File: config.mk
export PLATFORM = asap7
export DESIGN_NAME = virtual_ds_mem_read_scratchpad_p
export DESIGN_NICKNAME = d
export VERILOG_FILES = /design/src/rtl/vds_pkg.sv /design/src/rtl/vds_crc16_acc.sv /design/src/rtl/virtual_ds_mem_read_scratchpad_p.sv
export SDC_FILE = /design/constraint.sdc
export NUM_CORES = 1
export LEC_CHECK = 0
export BUFFER_PORTS_ARGS = -buffer_cell BUFx2_ASAP7_75t_R
export CAP_MARGIN = 20
export CELL_PAD_IN_SITES_DETAIL_PLACEMENT = 1
export CELL_PAD_IN_SITES_GLOBAL_PLACEMENT = 2
export CORE_ASPECT_RATIO = 2
export CORE_MARGIN = 0.5
export CORE_UTILIZATION = 36
export CORNER = WC
export CTS_CLUSTER_DIAMETER = 5
export CTS_CLUSTER_SIZE = 14
export DETAILED_ROUTE_END_ITERATION = 6
export PLACE_DENSITY = 0.81
export SYNTH_ARGS = -nofsm -noshare
export SYNTH_HDL_FRONTEND = slang
export SYNTH_HIERARCHICAL = 1
export SYNTH_MINIMUM_KEEP_SIZE = 0
export SYNTH_SLANG_ARGS = --single-unit
File: constraint.sdc
# times in ps, capacitances in fF
create_clock -name clk -period 587 [get_ports clk]
set_input_delay 0 -clock clk [delete_from_list [all_inputs] [get_ports clk]]
set_output_delay 0 -clock clk [all_outputs]
set_load 0.5 [all_outputs]
File: src/rtl/vds_pkg.sv
// Shared definitions for the virtual 1-Wire EEPROM memory-function responders:
// command codes, CRC16 constant, FSM encodings and the byte-wise CRC16 step.
package vds_pkg;

    localparam logic [7:0]  CMD_WRITE_SP = 8'h0F;
    localparam logic [7:0]  CMD_READ_SP  = 8'hAA;
    localparam logic [7:0]  CMD_COPY_SP  = 8'h55;
    localparam logic [7:0]  CMD_READ_MEM = 8'hF0;

    // x16 + x15 + x2 + 1, bit-reversed for LSB-first shifting
    localparam logic [15:0] CRC16_POLY   = 16'hA001;

    typedef enum logic [2:0] {
        ST_IDLE,
        ST_HDR_TA1,
        ST_HDR_TA2,
        ST_HDR_ES,
        ST_DATA,
        ST_CRC_L,
        ST_CRC_H,
        ST_FILL
    } rd_state_t;

    typedef enum logic [1:0] {
        PH_TRIG,
        PH_FALL,
        PH_RISE
    } xfer_phase_t;

    function automatic logic [15:0] crc16_byte(input logic [15:0] crc, input logic [7:0] data);
        logic [15:0] c;
        c = crc ^ {8'h00, data};
        for (int i = 0; i < 8; i++) begin
            c = c[0] ? ((c >> 1) ^ CRC16_POLY) : (c >> 1);
        end
        return c;
    endfunction

endpackage

File: src/rtl/vds_crc16_acc.sv
// CRC16 accumulator with clear / seed / update controls; crc_upd previews the
// value after folding the current data byte so callers can use it same-cycle.
module vds_crc16_acc
    import vds_pkg::*;
(
    input  logic        clk,
    input  logic        nRst,
    input  logic        clear,
    input  logic        seed,
    input  logic [7:0]  seed_val,
    input  logic        update,
    input  logic [7:0]  data,
    output logic [15:0] crc,
    output logic [15:0] crc_upd
);

    logic [15:0] crc_reg;

    assign crc_upd = crc16_byte(crc_reg, data);
    assign crc     = crc_reg;

    always_ff @(posedge clk or negedge nRst) begin
        if (!nRst) begin
            crc_reg <= '0;
        end else if (clear) begin
            crc_reg <= '0;
        end else if (seed) begin
            crc_reg <= crc16_byte(16'h0000, seed_val);
        end else if (update) begin
            crc_reg <= crc_upd;
        end
    end

endmodule

File: src/rtl/virtual_ds_mem_read_scratchpad_p.sv
// Read Scratchpad responder: streams TA1/TA2/ES, scratchpad bytes from the
// target offset, the inverted CRC16, then fill bytes until the bus is reset.
module virtual_ds_mem_read_scratchpad_p
    import vds_pkg::*;
#(
    parameter int         SP_BYTES  = 8,
    parameter logic [7:0] CMD_CODE  = 8'hAA,
    parameter bit         CRC_EN    = 1'b1,
    parameter logic [7:0] FILL_BYTE = 8'hFF
) (
    input  logic                  clk,
    input  logic                  nRst,
    input  logic [SP_BYTES*8-1:0] Scratchpad,
    input  logic [7:0]            TA1,
    input  logic [7:0]            TA2,
    input  logic [7:0]            ES,
    input  logic                  cmdRunTrig,
    input  logic                  cmdAbort,
    input  logic                  ByteTransDone,
    output logic [7:0]            sentDat,
    output logic                  transTrig,
    output logic                  nRxTx,
    output logic                  cmdBusy,
    output logic                  cmdDone
);

    localparam int             AW       = $clog2(SP_BYTES);
    localparam int             LAST     = SP_BYTES - 1;
    localparam logic [AW:0]    LAST_IDX = LAST[AW:0];
    localparam logic [AW:0]    CNT_ONE  = {{AW{1'b0}}, 1'b1};

    rd_state_t   state_reg, state_next;
    xfer_phase_t phase_reg, phase_next;
    logic [AW:0] cnt_reg, cnt_next;
    logic [7:0]  sent_dat_reg, sent_dat_next;
    logic        trans_trig_reg, trans_trig_next;
    logic        busy_reg, busy_next;
    logic        done_reg, done_next;
    logic        trig_d_reg;
    logic [AW-1:0] off_reg;
    logic [7:0]  ta2_reg, es_reg;
    logic [7:0]  sp_reg [SP_BYTES];

    logic        run_rise, latch_en, byte_done;
    logic        crc_clear, crc_seed, crc_update;
    logic [15:0] crc_val, crc_upd;
    logic [AW:0] cnt_inc;

    assign run_rise = cmdRunTrig & ~trig_d_reg;
    assign cnt_inc  = cnt_reg + CNT_ONE;

    for (genvar gi = 0; gi < SP_BYTES; gi++) begin : g_sp
        always_ff @(posedge clk or negedge nRst) begin
            if (!nRst) begin
                sp_reg[gi] <= '0;
            end else if (latch_en) begin
                sp_reg[gi] <= Scratchpad[8*gi +: 8];
            end
        end
    end

    vds_crc16_acc u_crc (
        .clk      (clk),
        .nRst     (nRst),
        .clear    (crc_clear),
        .seed     (crc_seed),
        .seed_val (CMD_CODE),
        .update   (crc_update),
        .data     (sent_dat_reg),
        .crc      (crc_val),
        .crc_upd  (crc_upd)
    );

    always_ff @(posedge clk or negedge nRst) begin
        if (!nRst) begin
            state_reg      <= ST_IDLE;
            phase_reg      <= PH_TRIG;
            cnt_reg        <= '0;
            sent_dat_reg   <= '0;
            trans_trig_reg <= 1'b0;
            busy_reg       <= 1'b0;
            done_reg       <= 1'b0;
            trig_d_reg     <= 1'b0;
            off_reg        <= '0;
            ta2_reg        <= '0;
            es_reg         <= '0;
        end else begin
            state_reg      <= state_next;
            phase_reg      <= phase_next;
            cnt_reg        <= cnt_next;
            sent_dat_reg   <= sent_dat_next;
            trans_trig_reg <= trans_trig_next;
            busy_reg       <= busy_next;
            done_reg       <= done_next;
            trig_d_reg     <= cmdRunTrig;
            if (latch_en) begin
                off_reg <= TA1[AW-1:0];
                ta2_reg <= TA2;
                es_reg  <= ES;
            end
        end
    end

    always_comb begin
        state_next      = state_reg;
        phase_next      = phase_reg;
        cnt_next        = cnt_reg;
        sent_dat_next   = sent_dat_reg;
        trans_trig_next = 1'b0;
        busy_next       = busy_reg;
        done_next       = 1'b0;
        latch_en        = 1'b0;
        byte_done       = 1'b0;
        crc_clear       = 1'b0;
        crc_seed        = 1'b0;
        crc_update      = 1'b0;

        if (state_reg == ST_IDLE) begin
            if (run_rise) begin
                latch_en      = 1'b1;
                crc_seed      = 1'b1;
                state_next    = ST_HDR_TA1;
                phase_next    = PH_TRIG;
                sent_dat_next = TA1;
                busy_next     = 1'b1;
            end
        end else if (cmdAbort) begin
            state_next = ST_IDLE;
            phase_next = PH_TRIG;
            busy_next  = 1'b0;
            crc_clear  = 1'b1;
        end else begin
            case (phase_reg)
                PH_TRIG: begin
                    trans_trig_next = 1'b1;
                    phase_next      = PH_FALL;
                end
                PH_FALL: if (!ByteTransDone) phase_next = PH_RISE;
                PH_RISE: if (ByteTransDone) begin
                    byte_done  = 1'b1;
                    phase_next = PH_TRIG;
                end
                default: phase_next = PH_TRIG;
            endcase

            // Load the next byte on the same edge the current one completes
            if (byte_done) begin
                case (state_reg)
                    ST_HDR_TA1: begin
                        crc_update    = 1'b1;
                        state_next    = ST_HDR_TA2;
                        sent_dat_next = ta2_reg;
                    end
                    ST_HDR_TA2: begin
                        crc_update    = 1'b1;
                        state_next    = ST_HDR_ES;
                        sent_dat_next = es_reg;
                    end
                    ST_HDR_ES: begin
                        crc_update    = 1'b1;
                        state_next    = ST_DATA;
                        cnt_next      = {1'b0, off_reg};
                        sent_dat_next = sp_reg[off_reg];
                    end
                    ST_DATA: begin
                        crc_update = 1'b1;
                        if (cnt_reg == LAST_IDX) begin
                            if (CRC_EN) begin
                                state_next    = ST_CRC_L;
                                sent_dat_next = ~crc_upd[7:0];
                            end else begin
                                state_next    = ST_FILL;
                                sent_dat_next = FILL_BYTE;
                                done_next     = 1'b1;
                            end
                        end else begin
                            cnt_next      = cnt_inc;
                            sent_dat_next = sp_reg[cnt_inc[AW-1:0]];
                        end
                    end
                    ST_CRC_L: begin
                        state_next    = ST_CRC_H;
                        sent_dat_next = ~crc_val[15:8];
                    end
                    ST_CRC_H: begin
                        state_next    = ST_FILL;
                        sent_dat_next = FILL_BYTE;
                        done_next     = 1'b1;
                    end
                    default: sent_dat_next = FILL_BYTE;
                endcase
            end
        end
    end

    assign sentDat   = sent_dat_reg;
    assign transTrig = trans_trig_reg;
    assign nRxTx     = busy_reg;
    assign cmdBusy   = busy_reg;
    assign cmdDone   = done_reg;

endmodule
Yosys cells after proc, flatten, opt, wreduce, memory -nomap -nowiden. Cells that the tools add are included.

Input port bits: 93. Output and inout port bits: 12. Register bits after elaboration: 120.

Add/subtract/negate cells: 1. Eq/ne operators: 15. Bitwise gates (word level): 17. Reduce and logical (&&, ||, !) cells: 14. Order comparisons: 2. Multiplexer cells: 59.

Operator list (number): 16-bit two-way mux (11); 8-bit two-way mux (9); 8-bit binary-select mux with 3-bit select (2); 8-bit one-hot mux with 5 select lines (1); 2-bit NOT with 3-bit output (8); 1-bit two-way mux (22); 3-bit one-hot mux with 6 select lines (1); 8-bit NOT (2); 16-bit by 8-bit XOR with 16-bit output (1); 3-bit two-way mux (5); 4-bit inequality test (second input constant) (3); 2-bit two-way mux (5); 3-bit == test (second input constant) (3); 4-bit >= comparator (second input constant) (2); 3-bit NOT with 4-bit output (2); 4-bit one-hot mux with 2 select lines (1); 8-bit nonzero test (1); 3-bit by 2-bit == test with 1-bit output (second input constant) (2); 2-bit one-hot mux with 3 select lines (1); 3-bit AND reduction (2); 2-bit nonzero test (3); 3-bit nonzero test (2); 5-bit AND reduction (1); 4-bit by 1-bit adder with 4-bit output (second input constant) (1); other kinds (14) (17).

Logic depth before layout (Yosys ltp). Gate-level depths: netlist of the first run.

Word-level depth: 23. Depth in mapped cells: 12.

Cells and area by module. The synthesis of the first run kept the hierarchy.

By module, submodules not included: virtual_ds_mem_read_scratchpad_p (times used 1, cells each 697, sequential area each 39.424 um^2, area each 93.327 um^2); vds_crc16_acc (times used 1, cells each 142, sequential area each 6.065 um^2, area each 19.129 um^2).

Worst setup path before layout of the first run. Ideal clock, no wire load.

Kind: register -> register. Start point: reg state_reg[1]. End point: reg u_crc.crc_reg[6] (netlist: u_crc/crc[6]). Data arrival time: 560.0 ps. Path buffers: 5. Clock period less this slack: 593.3 ps. Setup slack: -6.3 ps. Required time: 553.7 ps. Stages on the path, launching flop included: 13. Library setup time: 33.3 ps. Path through: DFFASRHQNx1 BUFx3 AND3x1 NAND3x1 INVx1 BUFx2 BUFx2 BUFx2 INVx1 AO21x1 INVx1 AO32x1 BUFx2.

RTL lines: from (decl) (line virtual_ds_mem_read_scratchpad_p.sv:32) `rd_state_t state_reg, state_next;`; from (signal assigned) (line virtual_ds_mem_read_scratchpad_p.sv:88) `state_reg <= state_next;`; 3-bit logical NOT (*) (line virtual_ds_mem_read_scratchpad_p.sv:118) `if (state_reg == ST_IDLE) begin`; 1-bit two-way mux (*) (line virtual_ds_mem_read_scratchpad_p.sv:118); named net crc_seed (line virtual_ds_mem_read_scratchpad_p.sv:45) `logic crc_clear, crc_seed, crc_update;`; 16-bit two-way mux (line vds_crc16_acc.sv:27) `end else if (seed) begin`; 16-bit two-way mux (line vds_crc16_acc.sv:25) `end else if (clear) begin`; to (signal assigned) (line vds_crc16_acc.sv:28) `crc_reg <= crc16_byte(16'h0000, seed_val);`; to (signal assigned) (line vds_crc16_acc.sv:30) `crc_reg <= crc_upd;`; to (decl) (line vds_crc16_acc.sv:17) `logic [15:0] crc_reg;`.

Mark *: on every way through the listed nets, which the timed path passes. The rest lies on a longest branch. A chain may end at the register's enable or synchronous reset.

Worst setup path after layout of the first run.
Start point: reg state_reg[2]. End point: reg ta2_reg[7].

Longest elaborated chain between the ends: 2.

RTL lines: 3-bit logical NOT (line virtual_ds_mem_read_scratchpad_p.sv:118); 1-bit two-way mux (line virtual_ds_mem_read_scratchpad_p.sv:118); to (signal assigned) (line virtual_ds_mem_read_scratchpad_p.sv:85) `ta2_reg <= '0;`; to (signal assigned) (line virtual_ds_mem_read_scratchpad_p.sv:98) `ta2_reg <= TA2;`; to (decl) (line virtual_ds_mem_read_scratchpad_p.sv:41) `logic [7:0] ta2_reg, es_reg;`.

Every way passes these cells.

==> results of run 1 <==
[through the flow]
stage / total power (µW) / cell area [µm²] / setup slack [ps] / util
after floorplan: 925.4 / 118.2 / 10.52 / -
after global placement: 1012 / 127.7 / 66.62 / 0.4140
after detailed placement: 1020 / 127.7 / 61.84 / 0.4140
after CTS: 1354 / 153.1 / 48.90 / 0.4961
after global routing: 1416 / 157.4 / 14.11 / 0.5103
final: 1370 / 157.4 / 30.16 / 0.5103
[power breakdown]
group / total, µW / switching, µW / internal [µW]
clock network: 276 / 96.4 / 180
logic: 723 / 337 / 384
registers: 371 / 70.6 / 300
[critical path, cell delays in order, from the launching register on]
cell,delay [ps]
DFFASRHQNx1,94
BUFx3,58
AND3x1,63
NAND3x1,32
INVx4,45
BUFx5,94
AND2x2,58
BUFx2,28
AO21x1,22
[timing repair]
action / in CTS / in global routing
hold endpoints to repair: 168 / 48
hold buffers: 251 / 60
setup buffers: 0 / 0
[how the worst max path moves through the flow]
stage	from	endpoint	slack, ps	cells after the start
6_report	state_reg[2]	ta2_reg[7]	30	8
5_1_grt	state_reg[2]	es_reg[7]	14	8
4_1_cts	state_reg[2]	es_reg[7]	49	8
3_5_place_dp	sentDat[0]	sentDat[0]	62	9
3_3_place_gp	sentDat[0]	sentDat[0]	67	9
2_1_floorplan	state_reg[1]	u_crc/crc[6]	11	12
[area by class of cell]
| cell class | count | share of cell area |
|---|---|---|
| clock inverters | 10 | 0.005094 |
| multi-input cells | 555 | 0.3649 |
| inverters | 89 | 0.02510 |
| well taps | 184 | 0.03408 |
| tie cells | 137 | 0.03806 |
| flip-flops and latches | 120 | 0.2889 |
| clock buffers | 22 | 0.03899 |
| repair buffers | 437 | 0.2049 |
[metal layers]
metal  vias to the layer above  part of all wire  track usage
M2                        5546              0.35       0.2417
M5                           0             0.012      0.02030
M6                           0                 0            0
M7                           -                 0            0
M4                          56             0.070      0.02761
M3                         503              0.57       0.2623
M1                        3688                 -            -
==> qor.yml, run 1 <==
outcome: "finished with violations"
violations: "negative hold slack"
final_common_cell: "BUFx2"
m4_length_um: 236
dr.pass1.iters: 4
final_nets: 1450
wl_per_cell_um: 2.172
largest_reg_flops: 64
place_congestion: 0.5820
clk_pin_slew_ps: 18
yosys_warnings: 33
clock-root-buffer: "BUFx8"
io_pins: 105
drcViolationCount: 0
grt_overflow_total: 0
grt_max_degree: 70
min_period_ps: 556.8
syn_area_um2: 112.4
crit_type: "reg -> reg"
post-route-period-util: 0.9486
critPathMaxFanout: 51
end_kind: "flip-flop"
hold_viol_final: 4
max_freq_ghz: 1.796
syn_inst: 837
io_buffer_count: 104
setup-tns-final_ps: 0
grt_usage: 0.1147
tritoncts: "done"
vias_per_cell: 6.302
r2r_setup_slack_ps: 30
numCtsBuffers: 17
grt_pass1_wl_um: 4928
crit_required_ps: 665
rr_worst_depth: 8
worstReg2RegStart: "state_reg[2]"
rsz0062_at_grt: "no"
drt-m2-wl_um: 1177
diodes: 0
setup_viol: 0
htree_levels: 4
area_delta_synth_final_pct: 40.11
hold_path_class: "in -> async"
max-slew-margin-rel: 0.3379
core_um2: 308.5
r2r_end: "ta2_reg[7]"
row_count: 92
drtIter0Drc: 209
fillers: 2215
worst_slew_pin_slew_ps: 211.9
ant_nets: 0
final_layout_size_suffix_gt1_frac: 0.4949
die_x_um: 13.49
die-area_um2: 350.6
worstSetupStartpointType: "flip-flop"
ir_drop_mv: 2.877
finClkSkew_ps: 9.402
dpl.hpwl_um: 2085
worstPathArrival_ps: 634
powerDensity_nw_per_um2: 8699
drv_slew: 0
num_vias: 9793
die_h_um: 25.98
wl_m3_um: 1919
finalNonFillerCells: 1554
clockBufferDepth: 2
multi_input_area_um2: 57.45
totalWireLength_um: 3375
seq_area_um2: 45.49
final_cell_mix: "BUFx2, AO21x1, TIEHIx1, DFFASRHQNx1, INVx1"
dp_cells: 1211
start_util: 0.3642
maxCapViolCount: 0
avgSynthCellArea_um2: 0.1343
cellLeakagePower_uw: 1.695
whs_ps: -1.227
insertion_delay_ps: 116
grt_pass1_vias: 9320
clock-sinks: 120
(Power assumes the default switching activity.)
==> run 2: changes to the inputs <==
- BUFFER_PORTS_ARGS: -buffer_cell BUFx2_ASAP7_75t_R -> -buffer_cell BUFx4_ASAP7_75t_R
==> run 2 against run 1 <==
The run still ends with negative hold slack unresolved. Clock skew down 1.2 ps. Hold slack better by 0.85 ps. Sequential share of layout area up 0.43 points. Largest cell class unchanged. Highest routed layer unchanged.
==> qor.yml, run 2 (same netlist as run 1, synthesis figures left out) <==
outcome: "finished with violations"
violations: "negative hold slack"
hold_viol_final: 1
setup_viol: 0
clockBufferDepth: 2
min_period_ps: 536.7
post-route-period-util: 0.9143
worst_slew_pin_slew_ps: 229.2
clock-sinks: 120
final_layout_size_suffix_gt1_frac: 0.4611
drtIter0Drc: 168
crit_required_ps: 686
place_congestion: 0.5945
io_pins: 105
row_count: 92
numCtsBuffers: 17
maxCapViolCount: 0
hold_path_class: "in -> async"
num_vias: 9284
max_freq_ghz: 1.863
final_cell_mix: "BUFx2, AO21x1, TIEHIx1, DFFASRHQNx1, BUFx4"
area_delta_synth_final_pct: 38.04
drcViolationCount: 0
totalWireLength_um: 3141
clock-root-buffer: "BUFx8"
powerDensity_nw_per_um2: 8961
drv_slew: 0
grt_pass1_vias: 9066
die_x_um: 13.49
dr.pass1.iters: 4
fin_util: 0.5028
final_common_cell: "BUFx2"
htree_levels: 4
core_um2: 308.5
diodes: 0
vias_per_cell: 6.324
insertion_delay_ps: 113
die_h_um: 25.98
finClkSkew_ps: 8.223
max-slew-margin-rel: 0.2837
final_nets: 1364
rsz0062_at_grt: "no"
fillers: 2151
clk_pin_slew_ps: 17
grt_usage: 0.1134
grt_pass1_wl_um: 4899
cellLeakagePower_uw: 1.664
tritoncts: "done"
critPathMaxFanout: 8
worstPathArrival_ps: 636
grt_overflow_total: 0
ant_nets: 0
end_kind: "flip-flop"
place_ws_ps: 65.64
setup-tns-final_ps: 0
dpl.hpwl_um: 2090
grt_max_degree: 67
io_buffer_count: 104
worst_slack_ps: 50.31
start_util: 0.3642
total_power_uw: 1390
wl_per_cell_um: 2.140
die-area_um2: 350.6
largest_reg_flops: 64
worstSetupStartpointType: "flip-flop"
ir_drop_mv: 3.164
whs_ps: -0.3745
crit_type: "reg -> reg"
==> run 2: cell count changes in the layout (fill, tap and decap cells not counted) <==
cell    change
INVx3       -4
INVx4       -3
INVx5       -1
BUFx6f      +2
BUFx3       +2
BUFx5       -1
BUFx2     -191
BUFx10      +6
BUFx4     +103
BUFx8       +1
==> run 2: what timing repair did <==
item | CTS | global route
hold endpoints to repair | 164 | 1
setup endpoints to repair | 0 | 0
setup buffers | 0 | 0
hold buffers | 224 | 1
==> run 2: path summary, 6_finish.rpt <==
kind                           endpoint  depth (start not counted)          from  slack, ps
min in group clk             sentDat[0]                          4        TA1[0]          4
max reg2reg                u_crc/crc[7]                          9  state_reg[1]         50
max in group asynchronous    ta2_reg[4]                          5          nRst        505
min reg2reg                   es_reg[7]                          2     es_reg[7]        107
min                          sp_reg[35]                          5          nRst       -0.4
max                        u_crc/crc[7]                          9  state_reg[1]         50
==> run 2: stage by stage <==
step	instances	hold WS, ps	area, µm²
floorplan	971	-28.25	118.2
global placement	1211	25.64	130.9
detailed placement	1211	25.99	130.9
CTS	1467	1.174	155.0
global route	1468	0.5770	155.1
finish	1468	-0.3745	155.1
==> run 2: power breakdown <==
group	switching, µW	internal [µW]
sequential	69.9	300
clock	89.1	213
combinational	329	387
total	488	900
==> run 2: worst max-delay path: stages, from the launching register on <==
cell         delay, ps
DFFASRHQNx1        109
BUFx2               60
AND2x2              42
AND2x2              43
OA21x2              44
INVx1               49
AO21x1              44
INVx1               30
OA211x2             64
AO21x1              34
==> run 2: metal layers <==
metal  wire (µm)  GRT usage
M5            87    0.03171
M7             0          0
M6             0          0
M2          1133     0.2443
M4           212    0.02243
M3          1708     0.2503
==> run 2: layout make-up <==
class	count	area, µm²	area share
tie	137	5.992	0.03863
clock buffer	30	7.611	0.04906
timing repair buffer	351	29.12	0.1877
multi-input combinational	555	57.45	0.3703
sequential	120	45.49	0.2933
tap	184	5.365	0.03459
inverter	89	3.951	0.02547
clock inverter	2	0.1458	0.0009399
